<file path="src/rtl/uart_pkg.sv">
// Shared definitions for the parametrised UART transmitter: FSM encoding,
// parity-mode codes and the default oversampling ratio.
package uart_pkg;

  typedef enum logic [2:0] {
    IDLE,
    START,
    DATA,
    PARITY,
    STOP
  } state_t;

  localparam logic [1:0] PAR_NONE = 2'b00;
  localparam logic [1:0] PAR_EVEN = 2'b01;
  localparam logic [1:0] PAR_ODD  = 2'b10;

  localparam int OS_TICK_DEF = 16;

  // 2'b11 is a second encoding of "no parity".
  function automatic logic par_enabled(input logic [1:0] mode);
    return !((mode == PAR_NONE) || (mode == 2'b11));
  endfunction

  function automatic logic par_value(input logic [1:0] mode, input logic xor_all);
    return (mode == PAR_ODD) ? ~xor_all : xor_all;
  endfunction

endpackage

</file>
<file path="src/rtl/uart_tx_hold.sv">
// One-entry valid/ready holding register for {din, par_mode}; lets the next
// frame wait while the shifter is still sending the current one.
module uart_tx_hold #(
  parameter int DBIT = 8
) (
  input  logic            clk,
  input  logic            reset,
  input  logic            put,
  input  logic            take,
  input  logic [DBIT-1:0] din,
  input  logic [1:0]      par_mode,
  output logic            ready,
  output logic            full,
  output logic [DBIT-1:0] data,
  output logic [1:0]      mode
);

  logic accept;

  assign accept = put && !full;
  assign ready  = !full;

  // NOTE: sequential state is written with <= so every flop samples the
  // pre-edge values of its inputs, independent of statement order.
  always_ff @(posedge clk) begin
    if (reset)       full <= 1'b0;
    else if (take)   full <= 1'b0;
    else if (accept) full <= 1'b1;
  end

  // NOTE: the payload is deliberately left unreset; it is only ever read
  // while full=1, and reset clears full, which discards it.
  always_ff @(posedge clk) begin
    if (accept) begin
      data <= din;
      mode <= par_mode;
    end
  end

endmodule

</file>
<file path="src/rtl/uart_tx_fmt.sv">
// UART transmitter with configurable data width, runtime parity, configurable
// stop length and a one-entry holding register for gapless back-to-back frames.
module uart_tx_fmt
  import uart_pkg::*;
#(
  parameter int DBIT    = 8,
  parameter int SB_TICK = 16,
  parameter int OS_TICK = OS_TICK_DEF
) (
  input  logic            clk,
  input  logic            reset,
  input  logic            s_tick,
  input  logic            tx_start,
  input  logic [DBIT-1:0] din,
  input  logic [1:0]      par_mode,
  output logic            tx_ready,
  output logic            tx,
  output logic            tx_done_tick,
  output logic            busy
);

  localparam int CW = $clog2((SB_TICK > OS_TICK) ? SB_TICK : OS_TICK);
  localparam int BW = $clog2(DBIT);
  localparam logic [CW-1:0] OS_LAST  = CW'(OS_TICK - 1);
  localparam logic [CW-1:0] SB_LAST  = CW'(SB_TICK - 1);
  localparam logic [BW-1:0] BIT_LAST = BW'(DBIT - 1);

  state_t          state, state_n;
  logic [CW-1:0]   tick, tick_n;
  logic [BW-1:0]   bit_cnt, bit_n;
  logic [DBIT-1:0] shift, shift_n;
  logic            par_bit, par_bit_n;
  logic            par_en, par_en_n;
  logic            tx_n, done_n, load, bit_end;

  logic            hold_full;
  logic [DBIT-1:0] hold_data;
  logic [1:0]      hold_mode;

  uart_tx_hold #(.DBIT(DBIT)) u_hold (
    .clk      (clk),
    .reset    (reset),
    .put      (tx_start),
    .take     (load),
    .din      (din),
    .par_mode (par_mode),
    .ready    (tx_ready),
    .full     (hold_full),
    .data     (hold_data),
    .mode     (hold_mode)
  );

  assign busy = (state != IDLE);

  always_ff @(posedge clk) begin
    if (reset) begin
      state        <= IDLE;
      tick         <= '0;
      bit_cnt      <= '0;
      shift        <= '0;
      par_bit      <= 1'b0;
      par_en       <= 1'b0;
      tx           <= 1'b1;
      tx_done_tick <= 1'b0;
    end else begin
      state        <= state_n;
      tick         <= tick_n;
      bit_cnt      <= bit_n;
      shift        <= shift_n;
      par_bit      <= par_bit_n;
      par_en       <= par_en_n;
      tx           <= tx_n;
      tx_done_tick <= done_n;
    end
  end

  // NOTE: every signal gets a default before the case so no path leaves one
  // unassigned, which would otherwise infer a latch.
  always_comb begin
    state_n   = state;
    tick_n    = tick;
    bit_n     = bit_cnt;
    shift_n   = shift;
    par_bit_n = par_bit;
    par_en_n  = par_en;
    tx_n      = 1'b1;
    done_n    = 1'b0;
    load      = 1'b0;
    bit_end   = s_tick && (tick == ((state == STOP) ? SB_LAST : OS_LAST));

    if (s_tick && state != IDLE) tick_n = tick + 1'b1;

    unique case (state)
      IDLE: load = hold_full;
      START: begin
        tx_n = 1'b0;
        if (bit_end) state_n = DATA;
      end
      DATA: begin
        tx_n = shift[0];
        if (bit_end) begin
          shift_n = shift >> 1;
          if (bit_cnt == BIT_LAST) begin
            bit_n   = '0;
            state_n = par_en ? PARITY : STOP;
          end else begin
            bit_n = bit_cnt + 1'b1;
          end
        end
      end
      PARITY: begin
        tx_n = par_bit;
        if (bit_end) state_n = STOP;
      end
      STOP: begin
        if (bit_end) begin
          done_n = 1'b1;
          // A waiting word starts in the same cycle, so frames abut with no gap.
          if (hold_full) load = 1'b1;
          else           state_n = IDLE;
        end
      end
      default: state_n = IDLE;
    endcase

    if (bit_end) tick_n = '0;

    if (load) begin
      shift_n   = hold_data;
      par_bit_n = par_value(hold_mode, ^hold_data);
      par_en_n  = par_enabled(hold_mode);
      tick_n    = '0;
      bit_n     = '0;
      state_n   = START;
    end
  end

endmodule

</file>
<file path="config.mk">
export PLATFORM = ihp-sg13g2
export DESIGN_NAME = uart_tx_fmt
export DESIGN_NICKNAME = d
export VERILOG_FILES = /design/src/rtl/uart_pkg.sv /design/src/rtl/uart_tx_hold.sv /design/src/rtl/uart_tx_fmt.sv
export SDC_FILE = /design/constraint.sdc
export NUM_CORES = 1
export LEC_CHECK = 0
export ABC_AREA = 1
export BUFFER_PORTS_ARGS = -buffer_cell sg13g2_buf_2
export CORE_UTILIZATION = 25
export CTS_BUF_LIST = sg13g2_buf_8
export DETAILED_ROUTE_END_ITERATION = 10
export SYNTH_ARGS = -nofsm -noshare
export SYNTH_HDL_FRONTEND = slang
export SYNTH_SLANG_ARGS = --single-unit
</file>
<file path="constraint.sdc">
create_clock -name clk -period 2 [get_ports clk]
set_input_delay 0.4 -clock clk [delete_from_list [all_inputs] [get_ports clk]]
set_output_delay 0.4 -clock clk [all_outputs]
set_load 0.005 [all_outputs]
</file>
==> results.tsv, run 1 <==
stage	metric	value	unit
status	status	complete, no violations	
floorplan	start_util	26.1	%
route	drc	0	
floorplan	tap_cells	0	
floorplan	dieHeight	145	um
route	final_antenna_net_count	0	
clocking	cts.sinks	33	
worst_setup_path	reg2reg_to	shift[2]$_SDFFE_PP0P_	
synth	synth.mux.area_fraction	5.43	%
synth	syn_avg_cell_area	17.0	sq um
sta	drv_fanout	0	
route	post_drt_via_cell_ratio	4.95	
global_routing	antenna_found_initial	0	
global_routing	grt_start_max_net_pins	9	
global_routing	overflow	0	
power	seqPwrFrac	59.0	%
clocking	postCtsSetupBuffers	0	
synth	synth-xor-area-share	4.83	%
sta	fin_skew	0.00208	ns
sta	setup_viol	0	
clocking	cts_tree	done	
synth	synth_compound_area_share	8.62	%
synth	synthCells	177	
route	wl_per_cell	17.3	um
synth	synth_ff_type	dfrbpq_1	
worst_setup_path	cp.arrival	1.26	ns
power	p_sw_share	17.7	%
worst_setup_path	worst-r2r-cell-count	10	
sta	period_needed	1.22	ns
synth	yosysMostFrequentCell	dfrbpq_1	
worst_setup_path	crit_path_start_kind	input pin	
floorplan	coreArea	11500	sq um
placement	numPortBuffers	17	
clocking	insertion_delay	0.17	ns
final_layout	diodes	0	
global_routing	grt_pass1_vias	1284	
power	powerDensity	458	nW/um^2
sta	fin_setup_tns	0	ns
power	clock_power_share	31.8	%
final_layout	drive_gt1_share	19.8	%
synth	yosys_register_bits	33	
power	irDropWorstVdd	5240	uV
clocking	clk_path_buf_depth	2	
sta	post-route-period-util	60.9	%
sta	worst_pin_slew	0.217	ns
worst_hold_path	min_path_type	flip-flop to flip-flop	
synth	synthSimpleGateAreaFrac	21.9	%
clocking	cts_resized	0	
synth	synthTopCellsByArea	dfrbpq_1 54%, nand2_1 7.2%, mux2_1 5.4%, a21oi_1 4.5%, xnor2_1 3.9%	
synth	synth_top_cell_by_area	dfrbpq_1	
floorplan	die_w	145	um
power	comb_power_share	9.1	%
synth	ys_warn_count	1	
worst_setup_path	r2r_setup_slack	0.86	ns
final_layout	synthToLayoutAreaGrowth	20.8	%
worst_setup_path	critical_path.startpoint	s_tick	
route	wl_metal3	1.89	mm
clocking	cts_buffers	9	
synth	synth_top_area_share	53.7	%
placement	globalplace.congestion	0.483	
worst_setup_path	cp.required	2.04	ns
worst_setup_path	crit_end	shift[2]$_SDFFE_PP0P_	
floorplan	rows	28	
power	power.total	1.67	mW
route	drt_iter0_markers	70	
worst_setup_path	cp-end-kind	flip-flop	
sta	hold_viol_final	0	
placement	dpl_cell_area	3380	sq um
route	drt_wl_total	4.21	mm
final_layout	design_area	3630	sq um
sta	maxSlewHeadroom	91.3	%
synth	synth_comb_area_leader	simple AND/OR/NAND/NOR gates	
sta	hold_slack	0.295	ns
clocking	cts.clk_slew.worst_paths	0.03	ns
global_routing	grt_usage	3.13	%
floorplan	pin_count	18	
clocking	clock-root-buffer	buf_8	
sta	setup_slack	0.782	ns
synth	ys_types	26	
clocking	ctsHoldBuffers	0	
sta	max_freq	821	MHz
sta	rsz0062_at_grt	false	
global_routing	grt_pass1_wl	7.17	mm
route	drt_pass1_iterations	5	
synth	syn_area	3010	sq um
route	dr_wl_metal4	29	um
synth	synth_commonest_cells	33 x dfrbpq_1, 30 x nand2_1, 15 x a21oi_1	
clocking	h-tree-depth	3	
power	p_switching	0.295	mW
run	maxCapViolations	0	
worst_setup_path	critPathKind	input pin to flip-flop	
final_layout	num-nets-final	252	
worst_setup_path	r2r_start	tick[2]$_SDFFE_PP0P_	
worst_setup_path	crit_fanout	8	
floorplan	die_area	20900	sq um
power	p_leak	507	nW
synth	seq_area_frac_synth	53.7	%
route	vias	1203	
route	wl_metal2	2.29	mm
placement	dp_hpwl	3.32	mm
power	p_int	1.37	mW
placement	post-place-ws	0.618	ns
sta	drv_slew	0	
[metrics by stage]
stage,util [%],instances
3_3_place_gp,29.3,227
3_5_place_dp,29.3,227
5_1_grt,31.5,243
2_1_floorplan,-,209
4_1_cts,31.5,243
6_report,31.5,243
[power by group through the flow]
stage          Sequential [mW]  Clock [mW]  Combinational [mW]
6_report                 0.983       0.531               0.152
5_1_grt                  0.990       0.577               0.174
4_1_cts                  0.985       0.544               0.153
3_5_place_dp             0.992           0               0.152
3_3_place_gp             0.992           0               0.149
2_1_floorplan            0.982           0               0.127
[state kept, by name (all words and copies together), names as in the netlist]
register      cells
bit_cnt           3
par_bit           1
par_en            1
shift             8
state             3
tick              4
tx                1
tx_done_tick      1
u_hold.data       8
u_hold.full       1
u_hold.mode       2
[routing by layer]
layer	track usage, %	vias up	share of wire (%)
Metal1	-	701	-
Metal2	8.25	496	54
Metal3	4.70	6	45
Metal4	0	0	0.69
Metal5	0	-	0
[cells by family after synthesis]
family          Yosys count
other cells               1
compound gates           26
xor+xnor                 10
mux                       9
flops                    33
simple gates             77
buf+inv                  21
[layout make-up]
class                      count  area (sq um)
clock inverter                 7          38.1
fill                         769          7900
timing repair buffer          21           183
clock buffer                   9           212
sequential                    33          1620
tie                           33           240
multi-input combinational    122          1230
inverter                      18           118
[placed cells by master (no fill, tap or decap), drive strengths merged]
| cell type | count |
|---|---|
| nand3 | 6 |
| tiehi | 33 |
| a21oi | 16 |
| a22oi | 8 |
| xor2 | 2 |
| inv | 25 |
| buf | 30 |
| dfrbpq | 33 |
| nor3 | 8 |
| xnor2 | 8 |
| nor2 | 19 |
| nand2 | 36 |
| nand2b | 2 |
| o21ai | 1 |
| a21o | 1 |
| mux2 | 9 |
| nor4 | 1 |
| nor2b | 5 |
[worst max-delay path, cell delays in order]
cell	delay, ns
buf_2	0.06
inv_1	0.06
nor2_2	0.05
nand2b_2	0.05
nand2_2	0.05
nand2_2	0.07
inv_4	0.05
buf_1	0.14
nor2_2	0.16
nand2_1	0.08
a21oi_1	0.09
[how the worst min path moves through the flow]
stage / cells after the start / to / slack, ns / start
final: 2 / tick[3]$_SDFFE_PP0P_ / 0.30 / tick[3]$_SDFFE_PP0P_
after global routing: 2 / tick[0]$_SDFFE_PP0P_ / 0.33 / tick[0]$_SDFFE_PP0P_
after CTS: 2 / tick[3]$_SDFFE_PP0P_ / 0.30 / tick[3]$_SDFFE_PP0P_
after detailed placement: 2 / tick[3]$_SDFFE_PP0P_ / 0.29 / tick[3]$_SDFFE_PP0P_
after global placement: 2 / tick[3]$_SDFFE_PP0P_ / 0.29 / tick[3]$_SDFFE_PP0P_
after floorplan: 2 / tick[3]$_SDFFE_PP0P_ / 0.28 / tick[3]$_SDFFE_PP0P_
Power figures use the tool's default switching activity.
==> run 2, diff against run 1 <==
clock period = 1.2 ns   (was 2 ns; I/O delays follow)
==> run 2 against run 1 <==
Against the previous run:
- critical path depth is 2 lower
- register-to-register slack got worse by 0.68 ns
- clock-buffer cell count did not move
- cell area increased by 0.30%
- sequential share of layout area down 0.13 points
- first-iteration DRC count increased by 10%
- non-clock buffer count increased by 1
- critical path type is now flip-flop to flip-flop
- critical endpoint is now shift[6]$_SDFFE_PP0P_
- largest power group unchanged
==> results.tsv, run 2 (same netlist as run 1, synthesis figures left out) <==
stage	metric	value	unit
placement	globalplace.congestion	0.484	
worst_setup_path	cp_slowest_cell	dfrbpq_1	
floorplan	die_w	145	um
placement	numPortBuffers	17	
clocking	cts_tree	done	
final_layout	num-nets-final	253	
floorplan	rows	28	
route	post_drt_via_cell_ratio	4.83	
worst_setup_path	cp.arrival	1.06	ns
worst_hold_path	min_path_type	input pin to flip-flop	
global_routing	antenna_found_initial	0	
clocking	postCtsSetupBuffers	0	
sta	period_needed	1.02	ns
worst_setup_path	crit_path_frequent_cell	inv_2	
worst_setup_path	cp-end-kind	flip-flop	
clocking	cts_resized	0	
sta	worst_pin_slew	0.170	ns
placement	dp_hpwl	3.29	mm
placement	post-place-ws	0.128	ns
clocking	cts.sinks	33	
worst_setup_path	crit_buf_inv	4	
worst_setup_path	cp_slowest_stage_delay	0.22	ns
clocking	insertion_delay	0.17	ns
sta	max_freq	981	MHz
route	final_antenna_net_count	0	
floorplan	tap_cells	0	
worst_setup_path	critPathKind	flip-flop to flip-flop	
global_routing	grt_start_max_net_pins	9	
route	drt_iter0_markers	77	
worst_setup_path	path_delay_family	buffers and inverters	
clocking	h-tree-depth	3	
sta	setup_slack	0.181	ns
sta	rsz0062_at_grt	false	
final_layout	post-route-util	31.6	%
run	maxCapViolations	0	
global_routing	grt_pass1_wl	7.14	mm
final_layout	nFillCells	771	
sta	fin_skew	0.00178	ns
sta	hold_slack	0.247	ns
final_layout	reg_top3	shift: 8 flops, u_hold.data: 8 flops, tick: 4 flops	
sta	hold_viol_final	0	
clocking	cts.clk_slew.worst_paths	0.03	ns
route	drt_wl_total	4.12	mm
floorplan	die_area	20900	sq um
power	p_leak	506	nW
power	irDropWorstVdd	6050	uV
sta	setup_viol	0	
clocking	ctsHoldBuffers	0	
status	status	complete, no violations	
floorplan	dieHeight	145	um
sta	drv_slew	0	
worst_setup_path	crit_fanout	5	
clocking	clk_path_buf_depth	2	
final_layout	synthToLayoutAreaGrowth	21.2	%
final_layout	design_area	3650	sq um
sta	drv_fanout	0	
sta	fin_setup_tns	0	ns
route	drt_pass1_iterations	3	
worst_setup_path	cp.required	1.24	ns
route	vias	1179	
final_layout	drive_gt1_share	20.5	%
global_routing	grt_pass1_vias	1234	
worst_setup_path	crit_path_start_kind	flip-flop	
worst_setup_path	cp_cell_sequence	inv_2 -> nor2_2 -> nand2_1 -> inv_2 -> nand2_2 -> inv_4 -> buf_1 -> a22oi_1 -> a21oi_1	
placement	dpl_cell_area	3390	sq um
clocking	clock-root-buffer	buf_8	
floorplan	coreArea	11500	sq um
sta	post-route-period-util	84.9	%
route	wl_per_cell	16.9	um
global_routing	grt_usage	3.06	%
route	drc	0	
power	powerDensity	761	nW/um^2
floorplan	pin_count	18	
clocking	cts_buffers	9	
final_layout	diodes	0	
sta	maxSlewHeadroom	93.2	%
floorplan	start_util	26.1	%
final_layout	layout_common_cells	33 x dfrbpq_1, 33 x tiehi, 30 x nand2_1	
global_routing	overflow	0	
-- run 2: changes by cell type in the layout (fill, tap and decap cells not counted), sizes merged --
cell  before  now
buf       30   31
-- run 2: layer usage --
layer   track usage (%)  wire [um]
Metal5                0          0
Metal4                0         49
Metal3             4.63       1770
Metal2             8.01       2300
-- run 2: worst reg2reg max path, stage by stage (launching register included) --
cell and delay (ns):
dfrbpq_1 0.22, inv_2 0.05, nor2_2 0.07, nand2_1 0.07, inv_2 0.06, nand2_2 0.09
inv_4 0.05, buf_1 0.12, a22oi_1 0.09, a21oi_1 0.08
-- run 2: worst paths after layout --
kind              depth (start not counted)             startpoint  slack [ns]                     to
hold reg to reg                           2   tick[3]$_SDFFE_PP0P_        0.30   tick[3]$_SDFFE_PP0P_
hold / removal                            2                  reset        0.25  state[0]$_SDFFE_PP0P_
setup reg to reg                          9  state[1]$_SDFFE_PP0P_        0.18  shift[6]$_SDFFE_PP0P_
setup / recovery                          9  state[1]$_SDFFE_PP0P_        0.18  shift[6]$_SDFFE_PP0P_
-- run 2: metrics by stage --
step / cells / power (mW)
6_report: 244 / 2.77
5_1_grt: 244 / 2.90
4_1_cts: 244 / 2.80
3_5_place_dp: 228 / 1.91
3_3_place_gp: 228 / 1.90
2_1_floorplan: 209 / 1.85
-- run 2: area by class of cell --
class / instances / area, sq um / area share (%)
tie cells: 33 / 240 / 6.57
clock buffers: 9 / 212 / 5.82
repair buffers: 22 / 194 / 5.33
clock inverters: 7 / 38.1 / 1.05
flip-flops and latches: 33 / 1620 / 44.4
multi-input cells: 122 / 1230 / 33.6
inverters: 18 / 118 / 3.24
-- run 2: report_power, final --
group          switching (mW)  internal, mW
clock                   0.313         0.567
sequential             0.0470          1.59
combinational           0.125         0.129
==> run 3, diff against run 2 <==
clock period = 0.9 ns   (was 1.2 ns; I/O delays follow)
==> run 3 against run 2 <==
Against the previous run:
- the flow now finishes with violations (negative setup slack)
- sequential power increased by 33%
- highest routed layer unchanged
- worst setup slack worse by 0.23 ns
- cell area grew 11%
- non-clock buffer count up 33
- first-iteration DRC count decreased by 34%
- register-to-register slack lost 0.23 ns
- worst hold slack got worse by 0.053 ns
==> results.tsv, run 3 (same netlist as run 1, synthesis figures left out) <==
stage	metric	value	unit
status	status	finished, violations left	
status	violations	negative setup slack	
worst_setup_path	cp_slowest_cell	dfrbpq_2	
clocking	cts.sinks	33	
clocking	clock-root-buffer	buf_8	
worst_setup_path	crit_path_start_kind	flip-flop	
worst_setup_path	cp.arrival	0.76	ns
floorplan	die_w	145	um
worst_setup_path	critPathKind	flip-flop to primary output	
floorplan	dieHeight	145	um
global_routing	antenna_found_initial	0	
route	highest_layer	Metal4	
final_layout	diodes	0	
placement	dp_hpwl	3.47	mm
route	drt_wl_total	4.56	mm
sta	maxSlewHeadroom	93.5	%
global_routing	grt_usage	3.28	%
route	drt_iter0_markers	51	
final_layout	synthToLayoutAreaGrowth	34.0	%
placement	dpl_cell_area	3590	sq um
sta	drv_slew	0	
route	drc	0	
sta	max_freq	1060	MHz
floorplan	rows	28	
route	final_antenna_net_count	0	
final_layout	seqCellArea	1630	sq um
worst_setup_path	cp.required	0.72	ns
worst_setup_path	cp_slowest_stage_delay	0.19	ns
placement	globalplace.congestion	0.482	
sta	worst_pin_slew	0.163	ns
floorplan	tap_cells	0	
power	powerDensity	934	nW/um^2
sta	drv_fanout	0	
route	wl_metal2	2.63	mm
final_layout	layout_common_cells	33 x tiehi, 30 x buf_1, 28 x dfrbpq_1	
worst_setup_path	crit_path_frequent_cell	buf_2	
global_routing	grt_pass1_wl	7.73	mm
clocking	cts.clk_slew.worst_paths	0.03	ns
worst_setup_path	crit_fanout	4	
floorplan	die_area	20900	sq um
clocking	cts_tree	done	
floorplan	coreArea	11500	sq um
clocking	cts_buffers	9	
sta	fin_skew	0.00335	ns
route	dr_wl_metal4	11	um
global_routing	overflow	0	
final_layout	drive_gt1_share	28.2	%
placement	numPortBuffers	17	
power	p_leak	485	nW
sta	setup_slack	-0.0442	ns
worst_setup_path	cp-end-kind	primary output	
final_layout	multi_input_area	1300	sq um
route	drt_pass1_iterations	4	
global_routing	grt_pass1_vias	1436	
floorplan	start_util	26.1	%
clocking	ctsHoldBuffers	0	
final_layout	nFillCells	770	
global_routing	grt_start_max_net_pins	9	
sta	hold_viol_final	0	
sta	setup_viol	13	
final_layout	final_common_cell	tiehi	
sta	hold_slack	0.193	ns
worst_setup_path	cp_cell_sequence	nor2_2 -> buf_2 -> nand2_2 -> buf_1 -> buf_2	
final_layout	post-route-util	34.9	%
floorplan	pin_count	18	
route	vias	1331	
clocking	h-tree-depth	3	
power	irDropWorstVdd	8370	uV
worst_hold_path	min_path_type	input pin to flip-flop	
route	post_drt_via_cell_ratio	4.81	
placement	dp.cells	253	
sta	post-route-period-util	105	%
final_layout	num-nets-final	286	
sta	rsz0062_at_grt	true	
final_layout	design_area	4030	sq um
sta	period_needed	0.944	ns
clocking	clk_path_buf_depth	2	
final_layout	reg_top3	shift: 8 flops, u_hold.data: 8 flops, tick: 4 flops	
power	power.total	3.77	mW
final_layout	layoutNonFillerInstCount	277	
run	maxCapViolations	0	
clocking	insertion_delay	0.17	ns
route	wl_metal3	1.91	mm
route	wl_per_cell	16.4	um
## run 3: area by class of cell
cell class                      count  area share [%]
Sequential cell                    33            40.3
Multi-Input combinational cell    122            32.2
Timing Repair Buffer               55            12.2
Tie cell                           33            5.94
Clock buffer                        9            5.27
Inverter                           18            3.06
Clock inverter                      7           0.946
## run 3: critical path, delay by kind of cell (launching register included)
kind                   cells  cell delay, ns
flip-flops                 1            0.19
AND/OR/NAND/NOR            2            0.15
buffers and inverters      3            0.25
## run 3: metal layers
layer   up-vias  global-route usage, %
Metal5        -                      0
Metal3        6                   5.26
Metal2      559                   8.23
Metal4        0                      0
Metal1      766                      -
## run 3: what timing repair did
action                                  CTS  global route
gates cloned                              0             0
setup buffers                             5             3
pin swaps                                 9             7
endpoints found under the setup margin   18            21
gates resized for setup                  12            17
## run 3: final timing paths
kind,startpoint,endpoint,slack (ns),cells past startpoint
worst min-delay path,par_mode[0],u_hold.mode[0]$_DFFE_PP_,0.19,3
worst min register to register,shift[3]$_SDFFE_PP0P_,shift[3]$_SDFFE_PP0P_,0.30,2
worst max register to register,tick[0]$_SDFFE_PP0P_,bit_cnt[1]$_SDFFE_PP0P_,-0.04,7
worst max-delay path,state[1]$_SDFFE_PP0P_,busy,-0.04,5
## run 3: per-stage QoR
| stage | setup WS, ns | TNS (ns) |
|---|---|---|
| 2_1_floorplan | 0.0396 | 0 |
| 3_3_place_gp | -0.0505 | -0.517 |
| 3_5_place_dp | -0.0689 | -0.845 |
| 4_1_cts | -0.0538 | -0.225 |
| 5_1_grt | -0.124 | -1.81 |
| 6_report | -0.0442 | -0.363 |
## run 3: report_power, final
group | switching [mW] | total (mW) | internal, mW
sequential | 0.0569 | 2.18 | 2.13
combinational | 0.199 | 0.404 | 0.205
clock | 0.423 | 1.18 | 0.756
